`src/rtl/uart_fmt_pkg.sv`:
```
// uart_fmt_pkg: ASCII constants, FSM state encoding and the
// "ERROR" message ROM shared by the number formatter.
package uart_fmt_pkg;

  localparam logic [7:0] ASC_CR = 8'h0D;
  localparam logic [7:0] ASC_LF = 8'h0A;
  localparam logic [7:0] ASC_0  = 8'h30;
  localparam logic [7:0] ASC_E  = 8'h45;
  localparam logic [7:0] ASC_R  = 8'h52;
  localparam logic [7:0] ASC_O  = 8'h4F;

  // "ERROR" + CR + LF
  localparam int ERR_LEN = 7;

  typedef enum logic [1:0] {
    ST_IDLE = 2'd0,
    ST_CONV = 2'd1,
    ST_SEND = 2'd2
  } state_e;

  function automatic logic [7:0] err_byte(
    input logic [2:0] i
  );
    logic [7:0] b;
    case (i)
      3'd0:    b = ASC_E;
      3'd1:    b = ASC_R;
      3'd2:    b = ASC_R;
      3'd3:    b = ASC_O;
      3'd4:    b = ASC_R;
      3'd5:    b = ASC_CR;
      default: b = ASC_LF;
    endcase
    return b;
  endfunction

endpackage

```
`src/rtl/bin2bcd_seq.sv`:
```
// bin2bcd_seq: iterative shift-add-3 binary to BCD, one bit per cycle.
// Ports: clk, reset, start, value in; done pulse, bcd (saturated to 9s).
module bin2bcd_seq
  import uart_fmt_pkg::*;
#(
  parameter int DATA_W     = 9,
  parameter int NUM_DIGITS = 3
) (
  input  logic                    clk,
  input  logic                    reset,
  input  logic                    start,
  input  logic [DATA_W-1:0]       value,
  output logic                    done,
  output logic [4*NUM_DIGITS-1:0] bcd
);

  localparam int BW = 4 * NUM_DIGITS;
  localparam int CW = $clog2(DATA_W + 1);

  logic [DATA_W-1:0] bin_q, bin_d;
  logic [BW-1:0]     bcd_q, bcd_d, adj;
  logic              ovf_q, ovf_d;
  logic [CW-1:0]     cnt_q, cnt_d;

  always_comb begin
    adj = bcd_q;
    for (int i = 0; i < NUM_DIGITS; i++) begin
      if (bcd_q[4*i +: 4] >= 4'd5)
        adj[4*i +: 4] = bcd_q[4*i +: 4] + 4'd3;
    end
  end

  // A 1 shifted out of the top digit means the value
  // no longer fits; partial values only grow, so sticky.
  always_comb begin
    bin_d = bin_q;
    bcd_d = bcd_q;
    ovf_d = ovf_q;
    cnt_d = cnt_q;
    if (start) begin
      bin_d = value;
      bcd_d = '0;
      ovf_d = 1'b0;
      cnt_d = CW'(DATA_W);
    end else if (cnt_q != '0) begin
      bcd_d = {adj[BW-2:0], bin_q[DATA_W-1]};
      bin_d = bin_q << 1;
      ovf_d = ovf_q | adj[BW-1];
      cnt_d = cnt_q - 1'b1;
    end
  end

  always_ff @(posedge clk or posedge reset) begin
    if (reset) begin
      bin_q <= '0;
      bcd_q <= '0;
      ovf_q <= 1'b0;
      cnt_q <= '0;
    end else begin
      bin_q <= bin_d;
      bcd_q <= bcd_d;
      ovf_q <= ovf_d;
      cnt_q <= cnt_d;
    end
  end

  assign done = (cnt_q == CW'(1));
  assign bcd  = ovf_q ? {NUM_DIGITS{4'd9}} : bcd_q;

endmodule

```
`src/rtl/uart_num_formatter.sv`:
```
// uart_num_formatter: value -> "<digits><u0><u1>\r\n" bytes to a TX FIFO.
// In: clk reset tick start error value fifo_full; out: tx_data we busy.
// UART_NUM_FORMATTER_ERRMSG_EN enables the "ERROR\r\n" path.
module uart_num_formatter
  import uart_fmt_pkg::*;
#(
  parameter int          DATA_W     = 9,
  parameter int          NUM_DIGITS = 3,
  parameter logic [7:0]  UNIT0      = 8'h63,
  parameter logic [7:0]  UNIT1      = 8'h6D
) (
  input  logic              clk,
  input  logic              reset,
  input  logic              tick,
  input  logic              start,
  input  logic              error,
  input  logic [DATA_W-1:0] value,
  input  logic              fifo_full,
  output logic [7:0]        tx_data,
  output logic              we,
  output logic              busy
);

  localparam int ND = NUM_DIGITS;
  localparam int NB = (ND + 4 > ERR_LEN) ? ND + 4 : ERR_LEN;
  localparam int IW = $clog2(NB + 1);

  state_e          state_q, state_d;
  logic [IW-1:0]   idx_q, idx_d;
  logic [7:0]      tx_q, tx_d;
  logic            we_q, we_d;
  logic            err_q, err_d;
  logic            err_sel, accept, qual;
  logic            conv_done;
  logic [4*ND-1:0] bcd;
  logic [NB-1:0]   valid;
  logic            seen;
  logic [IW-1:0]   cur, last_idx;
  logic            last;
  logic [7:0]      byte_v;

`ifdef UART_NUM_FORMATTER_ERRMSG_EN
  assign err_sel = error;
`else
  logic unused_err;
  assign unused_err = error;
  assign err_sel    = 1'b0;
`endif

  assign accept = (state_q == ST_IDLE) && start;
  assign qual   = tick && !fifo_full;

  bin2bcd_seq #(
    .DATA_W     (DATA_W),
    .NUM_DIGITS (ND)
  ) u_conv (
    .clk   (clk),
    .reset (reset),
    .start (accept && !err_sel),
    .value (value),
    .done  (conv_done),
    .bcd   (bcd)
  );

  // Which byte slots exist in the message: leading zeros
  // are dropped, zero-valued unit bytes are dropped.
  always_comb begin
    valid = '0;
    seen  = 1'b0;
    if (err_q) begin
      for (int i = 0; i < ERR_LEN; i++)
        valid[i] = 1'b1;
    end else begin
      for (int i = 0; i < ND; i++) begin
        seen = seen |
          (bcd[4*(ND-1-i) +: 4] != 4'd0);
        valid[i] = seen | (i == ND - 1);
      end
      valid[ND]   = (UNIT0 != 8'h00);
      valid[ND+1] = (UNIT1 != 8'h00);
      valid[ND+2] = 1'b1;
      valid[ND+3] = 1'b1;
    end
  end

  // cur = first existing slot at or after idx_q
  always_comb begin
    last_idx = IW'(err_q ? ERR_LEN - 1 : ND + 3);
    cur      = last_idx;
    for (int i = NB - 1; i >= 0; i--) begin
      if (valid[i] && i >= int'(idx_q))
        cur = IW'(i);
    end
    last = (cur == last_idx);
  end

  always_comb begin
    byte_v = ASC_LF;
    for (int i = 0; i < ND; i++) begin
      if (cur == IW'(i))
        byte_v = ASC_0 +
          {4'h0, bcd[4*(ND-1-i) +: 4]};
    end
    if (cur == IW'(ND))     byte_v = UNIT0;
    if (cur == IW'(ND + 1)) byte_v = UNIT1;
    if (cur == IW'(ND + 2)) byte_v = ASC_CR;
`ifdef UART_NUM_FORMATTER_ERRMSG_EN
    if (err_q) byte_v = err_byte(cur[2:0]);
`endif
  end

  always_ff @(posedge clk or posedge reset) begin
    if (reset) state_q <= ST_IDLE;
    else       state_q <= state_d;
  end

  always_comb begin
    state_d = state_q;
    unique case (state_q)
      ST_IDLE:
        if (start)
          state_d = err_sel ? ST_SEND : ST_CONV;
      ST_CONV:
        if (conv_done) state_d = ST_SEND;
      ST_SEND:
        if (qual && last) state_d = ST_IDLE;
      default: state_d = ST_IDLE;
    endcase
  end

  always_comb begin
    idx_d = idx_q;
    err_d = err_q;
    tx_d  = tx_q;
    we_d  = 1'b0;
    if (accept) begin
      err_d = err_sel;
      idx_d = '0;
    end
    if (state_q == ST_SEND && qual) begin
      we_d  = 1'b1;
      tx_d  = byte_v;
      idx_d = last ? '0 : cur + 1'b1;
    end
  end

  always_ff @(posedge clk or posedge reset) begin
    if (reset) begin
      idx_q <= '0;
      err_q <= 1'b0;
      tx_q  <= 8'h00;
      we_q  <= 1'b0;
    end else begin
      idx_q <= idx_d;
      err_q <= err_d;
      tx_q  <= tx_d;
      we_q  <= we_d;
    end
  end

  assign tx_data = tx_q;
  assign we      = we_q;
  assign busy    = (state_q != ST_IDLE);

endmodule

```
`config.mk`:
```
export PLATFORM = ihp-sg13g2
export DESIGN_NAME = uart_num_formatter
export DESIGN_NICKNAME = d
export VERILOG_FILES = /design/src/rtl/uart_fmt_pkg.sv /design/src/rtl/bin2bcd_seq.sv /design/src/rtl/uart_num_formatter.sv
export SDC_FILE = /design/constraint.sdc
export NUM_CORES = 1
export LEC_CHECK = 0
export ABC_AREA = 0
export CORE_ASPECT_RATIO = 0.6
export CORE_MARGIN = 35
export CORE_UTILIZATION = 41
export CTS_BUF_LIST = sg13g2_buf_8
export CTS_CLUSTER_DIAMETER = 80
export DETAILED_ROUTE_END_ITERATION = 7
export DONT_BUFFER_PORTS = 1
export GPL_ROUTABILITY_DRIVEN = 0
export GPL_TIMING_DRIVEN = 0
export PLACE_DENSITY = 0.67
export SLEW_MARGIN = 40
export SYNTH_ARGS = -nofsm -noshare
export SYNTH_HDL_FRONTEND = slang
export SYNTH_SLANG_ARGS = --single-unit
```
`constraint.sdc`:
```
create_clock -name clk -period 2.15 [get_ports clk]
set_input_delay 0.215 -clock clk [delete_from_list [all_inputs] [get_ports clk]]
set_output_delay 0.215 -clock clk [all_outputs]
set_load 0.02 [all_outputs]
```
==> key figures, run 1 <==
Drt
  – Drt wl/cell: 30.6 um
  – Via count: 1796
  – Final ANT Viol Nets: 0
  – Vias per inst: 6.75
  – DRT Wirelength: 8140 um
  – DRT iter0 DRCs: 55
  – 1st-pass router iterations: 4
  – Residual DRC count: 0

Global routing
  – Grt Metal2 use: 0.0772
  – Initial antenna violation count: 0
  – Largest net degree at the start of global routing: 9
  – Layer with the highest usage: Metal2
  – Vias in the first global route: 1890
  – Global routing usage on Metal4: 0
  – First-pass GRT wire length: 12400 um
  – Metal3 Usage GRT: 0.0755
  – Total grt overflow: 0
  – Total track usage: 0.0382

Setup path
  – CP endpoint kind: flop
  – RR Startpoint: u_conv.cnt_q[0]$_DFFE_PP0P_
  – Crit path kind: reg -> reg
  – Critical path arrival: 1.52 ns
  – Worst setup SP type: flop
  – Max FO, Critical Path: 8
  – CP required: 2.18 ns
  – Worst Setup SP: u_conv.cnt_q[0]$_DFFE_PP0P_

Timing
  – Setup violators final: 0
  – Worst Max-Slew Pin Slew: 0.518 ns
  – Clock Skews: 0.00333 ns
  – TNS Setup: 0 ns
  – Minimum clock period after layout: 1.49 ns
  – Relative slew slack: 0.793
  – Pins over their fanout limit: 0
  – Slew Limit Fails: 0
  – Fin crit share: 0.692
  – Hold violation count in the final report: 0
  – RSZ-0062 raised after global routing: no
  – Fmax: 672 MHz

Finish
  – Final Cell Area: 4340 sq um
  – Multi-input logic area: 1850 sq um
  – Fill cells: 545
  – Sequential Area: 1910 sq um
  – ANT cells: 0
  – Share of cells above drive strength 1: 0.105
  – Cell Count, Final, Fillers Out: 266
  – Most common cell after layout, fill and taps aside: dfrbpq_1
  – Nets: 282
  – Most frequent cells in the layout: dfrbpq_1 (39), o21ai_1 (29), buf_1 (25), a21oi_1 (21)
  – Synth-to-Final Area Change: 8.73%

Synth
  – Largest family of logic cells by synthesized area: simple AND/OR/NAND/NOR gates
  – Sequential share of the synthesized area: 0.479
  – Multiplexer share of the synthesized area: 0.0891
  – Post-Synthesis Cells: 238
  – Simple-gate share of the synthesized area: 0.182
  – Synth cell types: 34
  – Post-Syn Nets: 253
  – FF+latch count, synth: 39
  – Top FF cell, synth: dfrbpq_1
  – Ys Warns: 1
  – Post-synthesis compound-gate area fraction: 0.178
  – XOR/XNOR Fraction of Synth Area: 0.0145
  – Avg Cell Area, Syn: 16.8 sq um
  – Mapped Area: 3990 sq um

Floorplanning
  – Die area: 28900 sq um
  – Site Rows: 19
  – Initial Util: 0.437
  – Core area: 9140 sq um
  – Die X: 197 um
  – N_taps: 0
  – # IOs: 25
  – Die H: 146 um

Clock tree
  – Post-CTS setup buffers: 0
  – Clock Latency Late Sink: 0.18 ns
  – Clock sink count: 39
  – Clock tree buffer depth: 2
  – CTS root buffer: buf_8
  – Worst-path clk slew: 0.03 ns
  – CTS tree: done
  – Post-CTS resize count: 0
  – H-Tree Depth: 3
  – Post-CTS Hold Buffers: 0
  – TritonCTS Buffers: 9

Pwr
  – Max VDD drop: 0.00837 V
  – Leak pwr: 0.320 uW
  – Pwr dens: 691 nW/um^2

Placed design
  – IO Port Bufs: 0
  – Post-DP HPWL: 6370 um
  – Placed insts: 256
  – Post-DP Area: 4120 sq um

Outcome
  – Outcome: finished, final reports clean

Worst hold path
  – Worst hold start: start
  – Hold Path Class: in -> reg

Run
  – Max Cap Viol: 0
[metrics by stage]
stage / total power (uW) / hold slack, ns / util / setup WS, ns
6_report: 3000 / 0.123 / 0.475 / 0.662
5_1_grt: 3160 / 0.123 / 0.475 / 0.539
4_1_cts: 3010 / 0.124 / 0.475 / 0.631
3_5_place_dp: 2500 / 0.301 / 0.451 / 0.641
3_3_place_gp: 2440 / 0.278 / 0.437 / 0.745
2_1_floorplan: 2250 / 0.267 / - / 1.05
[sequential cells by signal (all words and copies together) (netlist names)]
name / count
tx_data: 7
u_conv.bcd_q: 12
state_q: 2
u_conv.cnt_q: 4
we: 1
u_conv.ovf_q: 1
u_conv.bin_q: 9
idx_q: 3
[cells in the mapped netlist (2+ instances only)]
cell      number  area, sq um
nor2_1        14          102
or4_1          2         29.0
xor2_1         3         43.5
buf_1          7         50.8
a22oi_1        7         75.9
a221oi_1       8          116
dfrbpq_1      39         1910
nand2_2        2         21.8
nor4_1         3         32.7
a21oi_1       21          191
nor4_2         2         43.5
and2_1         4         36.3
inv_1         13         70.8
nand2b_1       3         27.2
nor3_1         8         72.6
mux2_2         6          120
or2_1          6         54.4
nor2b_1        5         45.4
nand3b_1       2         25.4
nand3_1        9         81.6
buf_2          2         18.1
o21ai_1       29          263
a21o_1         4         50.8
nand2_1       14          102
buf_4          4         58.1
mux2_1        13          236
[area by class of cell]
type                       instances  area share
multi-input combinational        171       0.427
clock inverter                     1     0.00125
buffer                            14      0.0347
sequential                        39       0.440
inverter                          13      0.0163
tie                                1     0.00167
timing repair buffer              18      0.0301
clock buffer                       9      0.0489
[critical path: stages (launching register included)]
cell and delay (ns):
dfrbpq_1 0.24, or4_2 0.27, buf_1 0.14, buf_4 0.11, buf_1 0.16, buf_2 0.14, buf_1 0.14, a221oi_1 0.15
[kinds of logic after synthesis]
| family | Yosys count |
|---|---|
| compound gates | 70 |
| xor+xnor | 4 |
| buf+inv | 27 |
| flops | 39 |
| mux | 19 |
| other cells | 1 |
| simple gates | 78 |
[where the power goes]
group	switching (uW)	total [uW]	internal, uW
registers	218	1590	1370
logic	455	902	447
clock network	195	503	308
[path summary, 6_finish.rpt]
| check | endpoint | cells after the start | slack [ns] |
|---|---|---|---|
| min reg2reg | u_conv.bin_q[0]$_DFFE_PP0P_ | 2 | 0.31 |
| max | u_conv.bcd_q[4]$_DFFE_PP0P_ | 7 | 0.66 |
| min | u_conv.bcd_q[8]$_DFFE_PP0P_ | 1 | 0.12 |
| max reg2reg | u_conv.bcd_q[4]$_DFFE_PP0P_ | 7 | 0.66 |
| min in group asynchronous | u_conv.bcd_q[6]$_DFFE_PP0P_ | 2 | 0.38 |
| max in group asynchronous | u_conv.bin_q[1]$_DFFE_PP0P_ | 4 | 1.18 |
[metal layers]
metal / vias to the layer above / wire [um]
Metal5: - / 0
Metal4: 0 / 81
Metal3: 18 / 4390
Metal2: 834 / 3670
Metal1: 944 / -
Power figures use the tool's default switching activity.
==> inputs of run 2 (changes only) <==
--- a/config.mk
+++ b/config.mk
@@ -5,7 +5,7 @@
 export SDC_FILE = /design/constraint.sdc
 export NUM_CORES = 1
 export LEC_CHECK = 0
-export ABC_AREA = 0
+export ABC_AREA = 1
 export CORE_ASPECT_RATIO = 0.6
 export CORE_MARGIN = 35
 export CORE_UTILIZATION = 41
==> constraint.sdc (replaced) <==
create_clock -name clk -period 1.45 [get_ports clk]
set_input_delay 0.145 -clock clk [delete_from_list [all_inputs] [get_ports clk]]
set_output_delay 0.145 -clock clk [all_outputs]
set_load 0.02 [all_outputs]
==> run 2 against run 1 <==
Against the previous run:
- synthesized area is 8.6% lower
- non-clock buffer count is 16 lower
- clock power is 45% higher
- die area is 5.1% lower
- critical path depth is 2 higher
- via count is 6.5% lower
- largest cell class unchanged
==> key figures, run 2 <==
Timing
  – Clock Skews: 0.00287 ns
  – Hold violation count in the final report: 0
  – Fmax: 787 MHz
  – Final Hold Slack: 0.0782 ns
  – RSZ-0062 raised after global routing: no
  – Pins over their fanout limit: 0
  – Slew Limit Fails: 0
  – Minimum clock period after layout: 1.27 ns
  – Fin crit share: 0.877
  – TNS Setup: 0 ns
  – Relative slew slack: 0.908
  – Setup violators final: 0
  – Worst Max-Slew Pin Slew: 0.230 ns

Drt
  – Final ANT Viol Nets: 0
  – Via count: 1679
  – Metal3 WL: 3660 um
  – 1st-pass router iterations: 4
  – WL Metal2: 3160 um
  – DRT iter0 DRCs: 72
  – Vias per inst: 6.15
  – DRT Wirelength: 6870 um
  – Drt wl/cell: 25.2 um
  – WL Metal4: 57 um
  – Residual DRC count: 0

Floorplanning
  – Site Rows: 18
  – Initial Util: 0.441
  – # IOs: 25
  – Die H: 143 um
  – Die X: 192 um
  – Die area: 27400 sq um
  – N_taps: 0
  – Core area: 8260 sq um

Global routing
  – First-pass GRT wire length: 10800 um
  – Largest net degree at the start of global routing: 9
  – Initial antenna violation count: 0
  – Total grt overflow: 0
  – Vias in the first global route: 1815
  – Total track usage: 0.0354

Synth
  – Synth cell types: 24
  – FF+latch count, synth: 39
  – Post-Syn Nets: 267
  – Post-Synthesis Cells: 252
  – Top cells by area, synth: dfrbpq_1 (52%), nand2_1 (9.6%), o21ai_1 (8.0%)
  – Ys Warns: 1
  – Synth top area share: 0.524
  – Avg Cell Area, Syn: 14.5 sq um
  – Synth top cells by count: nand2_1 (48), dfrbpq_1 (39), inv_1 (36), o21ai_1 (32), nor2_1 (25)
  – Mapped Area: 3650 sq um
  – Sequential share of the synthesized area: 0.524
  – Area leader, netlist: dfrbpq_1
  – Top FF cell, synth: dfrbpq_1
  – Count leader, synth: nand2_1

Worst hold path
  – Hold Path Depth: 2
  – Hold Path Class: in -> reg

Finish
  – Multi-input logic area: 1470 sq um
  – Fin util: 0.478
  – Sequential Area: 1910 sq um
  – ANT cells: 0
  – Most frequent cells in the layout: nand2_1 (48), dfrbpq_1 (39), inv_1 (37), o21ai_1 (32), nor2_1 (25)
  – Most common cell after layout, fill and taps aside: nand2_1
  – Nets: 289
  – Fill cells: 481
  – Synth-to-Final Area Change: 8.26%
  – Biggest register: u_conv.bcd_q
  – Max reg flops: 12
  – Share of cells above drive strength 1: 0.0916

Pwr
  – Leak pwr: 0.288 uW
  – Pwr dens: 1060 nW/um^2
  – Total power: 4190 uW
  – Max VDD drop: 0.0103 V

Setup path
  – CP endpoint kind: flop
  – Max stage delay on crit path: 0.21 ns
  – Crit path kind: reg -> reg
  – Max FO, Critical Path: 8
  – CP cell instances: nor2_1 > nand2b_1 > nor2_1 > inv_1 > nor2_2 > buf_2 > buf_2 > a22oi_1 > o21ai_1
  – Critical path arrival: 1.31 ns
  – Worst r2r path cells: 9
  – CP required: 1.49 ns
  – Critical-path top delay cell: dfrbpq_1
  – Crit path max-delay family: simple AND/OR/NAND/NOR gates
  – Worst Path Buf+Inv: 3
  – Critical path depth: 9
  – Worst setup SP type: flop

Clock tree
  – Clock Latency Late Sink: 0.17 ns
  – Worst-path clk slew: 0.03 ns
  – CTS tree: done
  – Clock sink count: 39
  – TritonCTS Buffers: 9
  – Clock tree buffer depth: 2
  – Post-CTS Hold Buffers: 0
  – H-Tree Depth: 3
  – CTS root buffer: buf_8

Outcome
  – Outcome: finished, final reports clean

Placed design
  – IO Port Bufs: 0
  – Post-DP HPWL: 5480 um

Run
  – Max Cap Viol: 0
run 2: cell types whose count changed after synthesis, sizes merged, moves of 6 or more:
cell / delta
nor3: -7
mux2: -18
nand2: +33
a21oi: -9
a221oi: -8
buf: -9
inv: +26
nor2: +17
or2: -6
run 2: timing repair:
| item | in CTS | in global routing |
|---|---|---|
| gates resized for setup | 0 | 2 |
| setup endpoints to repair | 0 | 7 |
| setup buffers | 0 | 0 |
run 2: power breakdown:
part | internal (uW) | total [uW] | switching [uW]
clock network | 457 | 731 | 274
logic | 411 | 1160 | 746
registers | 2050 | 2310 | 257
run 2: through the flow:
stage               instance area [sq um]  cells  setup slack [ns]
floorplan                            3650    252             0.418
global placement                     3650    252             0.139
detailed placement                   3730    263             0.113
CTS                                  3940    273            0.0979
global route                         3950    273            0.0120
finish                               3950    273             0.179
run 2: worst paths after layout:
kind	start	endpoint	slack, ns
max in group asynchronous	reset	u_conv.bin_q[6]$_DFFE_PP0P_	0.89
worst min-delay path	value[0]	u_conv.bin_q[0]$_DFFE_PP0P_	0.08
min in group asynchronous	reset	tx_data[4]$_DFFE_PP0P_	0.50
worst max-delay path	u_conv.cnt_q[0]$_DFFE_PP0P_	u_conv.bin_q[3]$_DFFE_PP0P_	0.18
worst max register to register	u_conv.cnt_q[0]$_DFFE_PP0P_	u_conv.bin_q[3]$_DFFE_PP0P_	0.18
worst min register to register	u_conv.bin_q[8]$_DFFE_PP0P_	u_conv.bcd_q[0]$_DFFE_PP0P_	0.30
run 2: cell families (layout without fill, tap and decap cells):
| family | after synthesis | in the layout | share of synthesized area |
|---|---|---|---|
| simple gates | 107 | 107 | 0.238 |
| other cells | 1 | 1 | 0.00199 |
| buf+inv | 44 | 65 | 0.0712 |
| compound gates | 58 | 58 | 0.152 |
| mux | 1 | 1 | 0.00498 |
| flops | 39 | 39 | 0.524 |
| xor+xnor | 2 | 2 | 0.00796 |
run 2: final cells by class:
| type | count | share of cell area |
|---|---|---|
| Sequential cell | 39 | 0.484 |
| Multi-Input combinational cell | 168 | 0.372 |
| Inverter | 39 | 0.0551 |
| Clock buffer | 9 | 0.0538 |
| Timing Repair Buffer | 11 | 0.0211 |
| Buffer | 5 | 0.0106 |
| Tie cell | 1 | 0.00184 |
| Clock inverter | 1 | 0.00138 |
run 2: layer usage:
| layer | part of all wire | track usage |
|---|---|---|
| Metal5 | 0 | 0 |
| Metal4 | 0.0083 | 0 |
| Metal3 | 0.53 | 0.0696 |
| Metal2 | 0.46 | 0.0721 |
run 2: worst register-to-register path, stage by stage, from the launching register on:
cell	delay [ns]
dfrbpq_1	0.21
nor2_1	0.08
nand2b_1	0.10
nor2_1	0.12
inv_1	0.11
nor2_2	0.13
buf_2	0.13
buf_2	0.13
a22oi_1	0.08
o21ai_1	0.05
==> inputs of run 3 (changes only) <==
--- a/config.mk
+++ b/config.mk
@@ -5,7 +5,6 @@
 export SDC_FILE = /design/constraint.sdc
 export NUM_CORES = 1
 export LEC_CHECK = 0
-export ABC_AREA = 1
 export CORE_ASPECT_RATIO = 0.6
 export CORE_MARGIN = 35
 export CORE_UTILIZATION = 41
@@ -19,4 +18,5 @@
 export SLEW_MARGIN = 40
 export SYNTH_ARGS = -nofsm -noshare
 export SYNTH_HDL_FRONTEND = slang
+export SYNTH_HIERARCHICAL = 1
 export SYNTH_SLANG_ARGS = --single-unit
==> run 3 against run 2 <==
Against the previous run:
- clock power up 2%
- synthesized cell count rose by 1.6%
- clock skew up 0.0013 ns
- die area increased by 7.5%
- critical path type unchanged
- critical endpoint is now tx_data[3]$_DFFE_PP0P_
- worst setup slack worse by 0.099 ns
- global-route usage grew 0.33 points
==> key figures, run 3 <==
Outcome
  – Outcome: finished, final reports clean

Drt
  – 1st-pass router iterations: 4
  – Via count: 1888
  – Vias per inst: 6.53
  – DRT Wirelength: 8280 um
  – DRT iter0 DRCs: 127
  – Final ANT Viol Nets: 0
  – Drt wl/cell: 28.7 um
  – Residual DRC count: 0

Timing
  – Relative slew slack: 0.898
  – Fmax: 730 MHz
  – Minimum clock period after layout: 1.37 ns
  – Final Hold Slack: 0.0738 ns
  – Fin crit share: 0.945
  – Slew Limit Fails: 0
  – Pins over their fanout limit: 0
  – Setup violators final: 0
  – Worst Max-Slew Pin Slew: 0.256 ns
  – Hold violation count in the final report: 0
  – RSZ-0062 raised after global routing: no
  – Clock Skews: 0.00416 ns

Global routing
  – Largest net degree at the start of global routing: 9
  – Vias in the first global route: 2036
  – Initial antenna violation count: 0
  – First-pass GRT wire length: 12900 um
  – Total track usage: 0.0388
  – Total grt overflow: 0

Clock tree
  – Clock Latency Late Sink: 0.17 ns
  – CTS root buffer: buf_8
  – Clock tree buffer depth: 2
  – Clock sink count: 39
  – CTS tree: done
  – H-Tree Depth: 3
  – Post-CTS Hold Buffers: 0
  – Worst-path clk slew: 0.03 ns
  – TritonCTS Buffers: 9

Floorplanning
  – Die area: 29500 sq um
  – Die H: 148 um
  – N_taps: 0
  – Core area: 9270 sq um
  – # IOs: 25
  – Initial Util: 0.446
  – Die X: 200 um
  – Site Rows: 19

Setup path
  – Critical path arrival: 1.41 ns
  – Worst r2r path cells: 7
  – RR Startpoint: u_conv/ovf_q$_DFFE_PP0P_
  – R2R Setup Slk: 0.08 ns
  – Reg2reg end: tx_data[3]$_DFFE_PP0P_
  – CP cell instances: buf_1 > buf_2 > nor2_2 > nor4_2 > or4_1 > nand4_1 > o21ai_1
  – Max FO, Critical Path: 8
  – Critical-path top delay cell: nor4_2
  – Crit path kind: reg -> reg
  – CP endpoint kind: flop
  – CP required: 1.49 ns
  – Max stage delay on crit path: 0.26 ns
  – Worst setup SP type: flop

Finish
  – Most common cell after layout, fill and taps aside: dfrbpq_1
  – ANT cells: 0
  – Most frequent cells in the layout: dfrbpq_1 (39), o21ai_1 (32), buf_1 (28), inv_1 (18), mux2_1 (18)
  – Biggest register: u_conv/bcd_q
  – Cell Count, Final, Fillers Out: 289
  – Nets: 305
  – Max reg flops: 12
  – Share of cells above drive strength 1: 0.111
  – Synth-to-Final Area Change: 10.1%
  – Fill cells: 518

Synth
  – Post-Syn Nets: 271
  – Top cells by area, synth: dfrbpq_1 (46%), mux2_1 (7.9%), o21ai_1 (7.0%)
  – Area leader, netlist: dfrbpq_1
  – Sequential share of the synthesized area: 0.462
  – Mapped Area: 4130 sq um
  – Synth top area share: 0.462
  – Avg Cell Area, Syn: 16.1 sq um
  – Ys Warns: 4
  – FF+latch count, synth: 39
  – Top FF cell, synth: dfrbpq_1
  – Synth cell types: 34
  – Post-Synthesis Cells: 256
  – Synth top cells by count: dfrbpq_1 (39), o21ai_1 (32), mux2_1 (18), inv_1 (17)
  – Count leader, synth: dfrbpq_1

Pwr
  – Pwr dens: 1030 nW/um^2
  – Max VDD drop: 0.00578 V
  – Leak pwr: 0.322 uW

Placed design
  – IO Port Bufs: 0
  – Post-DP HPWL: 6440 um
  – Placed insts: 274

Run
  – Max Cap Viol: 0

Worst hold path
  – Hold Path Depth: 2
  – Hold Path Class: in -> reg
  – Worst hold start: value[0]
  – Hold Path End: u_conv/bin_q[0]$_DFFE_PP0P_
## run 3: changes by cell type in the layout (fill, tap and decap cells not counted), sizes merged, moves of 6 or more
| cell | previous run | this run |
|---|---|---|
| a22oi | 10 | 4 |
| buf | 25 | 45 |
| inv | 40 | 19 |
| mux2 | 1 | 20 |
| nand2 | 49 | 16 |
| nand3 | 14 | 4 |
| nor2 | 31 | 16 |
| nor2b | 3 | 13 |
| nor3 | 1 | 7 |
| nor4 | 0 | 7 |
| or2 | 0 | 12 |
## run 3: area by class of cell
| class | count | area [sq um] | area share |
|---|---|---|---|
| Sequential cell | 39 | 1910 | 0.420 |
| Multi-Input combinational cell | 185 | 2000 | 0.439 |
| Inverter | 18 | 99.8 | 0.0219 |
| Buffer | 13 | 145 | 0.0319 |
| Timing Repair Buffer | 23 | 171 | 0.0375 |
| Clock buffer | 9 | 212 | 0.0467 |
| Clock inverter | 1 | 5.44 | 0.00120 |
| Tie cell | 1 | 7.26 | 0.00160 |
## run 3: stage by stage
step | worst slack, ns | util | cell area (sq um) | TNS [ns] | power, uW
3_3_place_gp | 0.0416 | 0.446 | 4130 | 0 | 3780
5_1_grt | 0.0000587 | 0.490 | 4550 | 0 | 4900
6_report | 0.0794 | 0.490 | 4550 | 0 | 4660
3_5_place_dp | -0.0738 | 0.460 | 4260 | -0.384 | 3860
4_1_cts | 0.0166 | 0.485 | 4500 | 0 | 4630
2_1_floorplan | 0.308 | - | 4130 | 0 | 3480
## run 3: logic make-up (layout without fill, tap and decap cells)
group | count (synthesis) | count (layout) | synth area share
DFF | 39 | 39 | 0.462
xor gates and xnor gates | 3 | 3 | 0.0105
other | 1 | 1 | 0.00176
and+or+nand+nor | 99 | 99 | 0.224
AOI/OAI and AO/OA | 63 | 63 | 0.153
muxes | 20 | 20 | 0.0887
buffers and inverters | 31 | 64 | 0.0593
## run 3: where the power goes
part / switching (uW) / internal, uW
clock: 288 / 457
combinational: 780 / 789
sequential: 315 / 2030
total: 1380 / 3280
## run 3: worst max-delay path by stage
| stage | startpoint | endpoint | slack [ns] |
|---|---|---|---|
| after global placement | u_conv/ovf_q$_DFFE_PP0P_ | tx_data[3]$_DFFE_PP0P_ | 0.04 |
| after detailed placement | u_conv/cnt_q[0]$_DFFE_PP0P_ | u_conv/bcd_q[5]$_DFFE_PP0P_ | -0.07 |
| after global routing | u_conv/ovf_q$_DFFE_PP0P_ | tx_data[3]$_DFFE_PP0P_ | 0.00006 |
| after CTS | u_conv/ovf_q$_DFFE_PP0P_ | tx_data[3]$_DFFE_PP0P_ | 0.02 |
| after floorplan | u_conv/ovf_q$_DFFE_PP0P_ | tx_data[3]$_DFFE_PP0P_ | 0.31 |
| final | u_conv/ovf_q$_DFFE_PP0P_ | tx_data[3]$_DFFE_PP0P_ | 0.08 |
## run 3: per-layer routing
layer   vias to the layer above  wire (um)  global-route usage
Metal4                        0         81                   0
Metal1                      993          -                   -
Metal5                        -          0                   0
Metal3                       29       4450              0.0759
Metal2                      866       3760              0.0791
## run 3: what timing repair did
item	4_1_cts	5_1_grt
setup buffers	1	4
pin swaps	2	1
cloned	0	0
gates resized for setup	1	5
endpoints found under the setup margin	9	10
## run 3: critical path: cells and delay by family (launching register included)
family,cells,cell delay [ns]
AND/OR/NAND/NOR,4,0.67
buffers and inverters,2,0.23
flip-flops,1,0.22
AO/OA/AOI/OAI,1,0.12
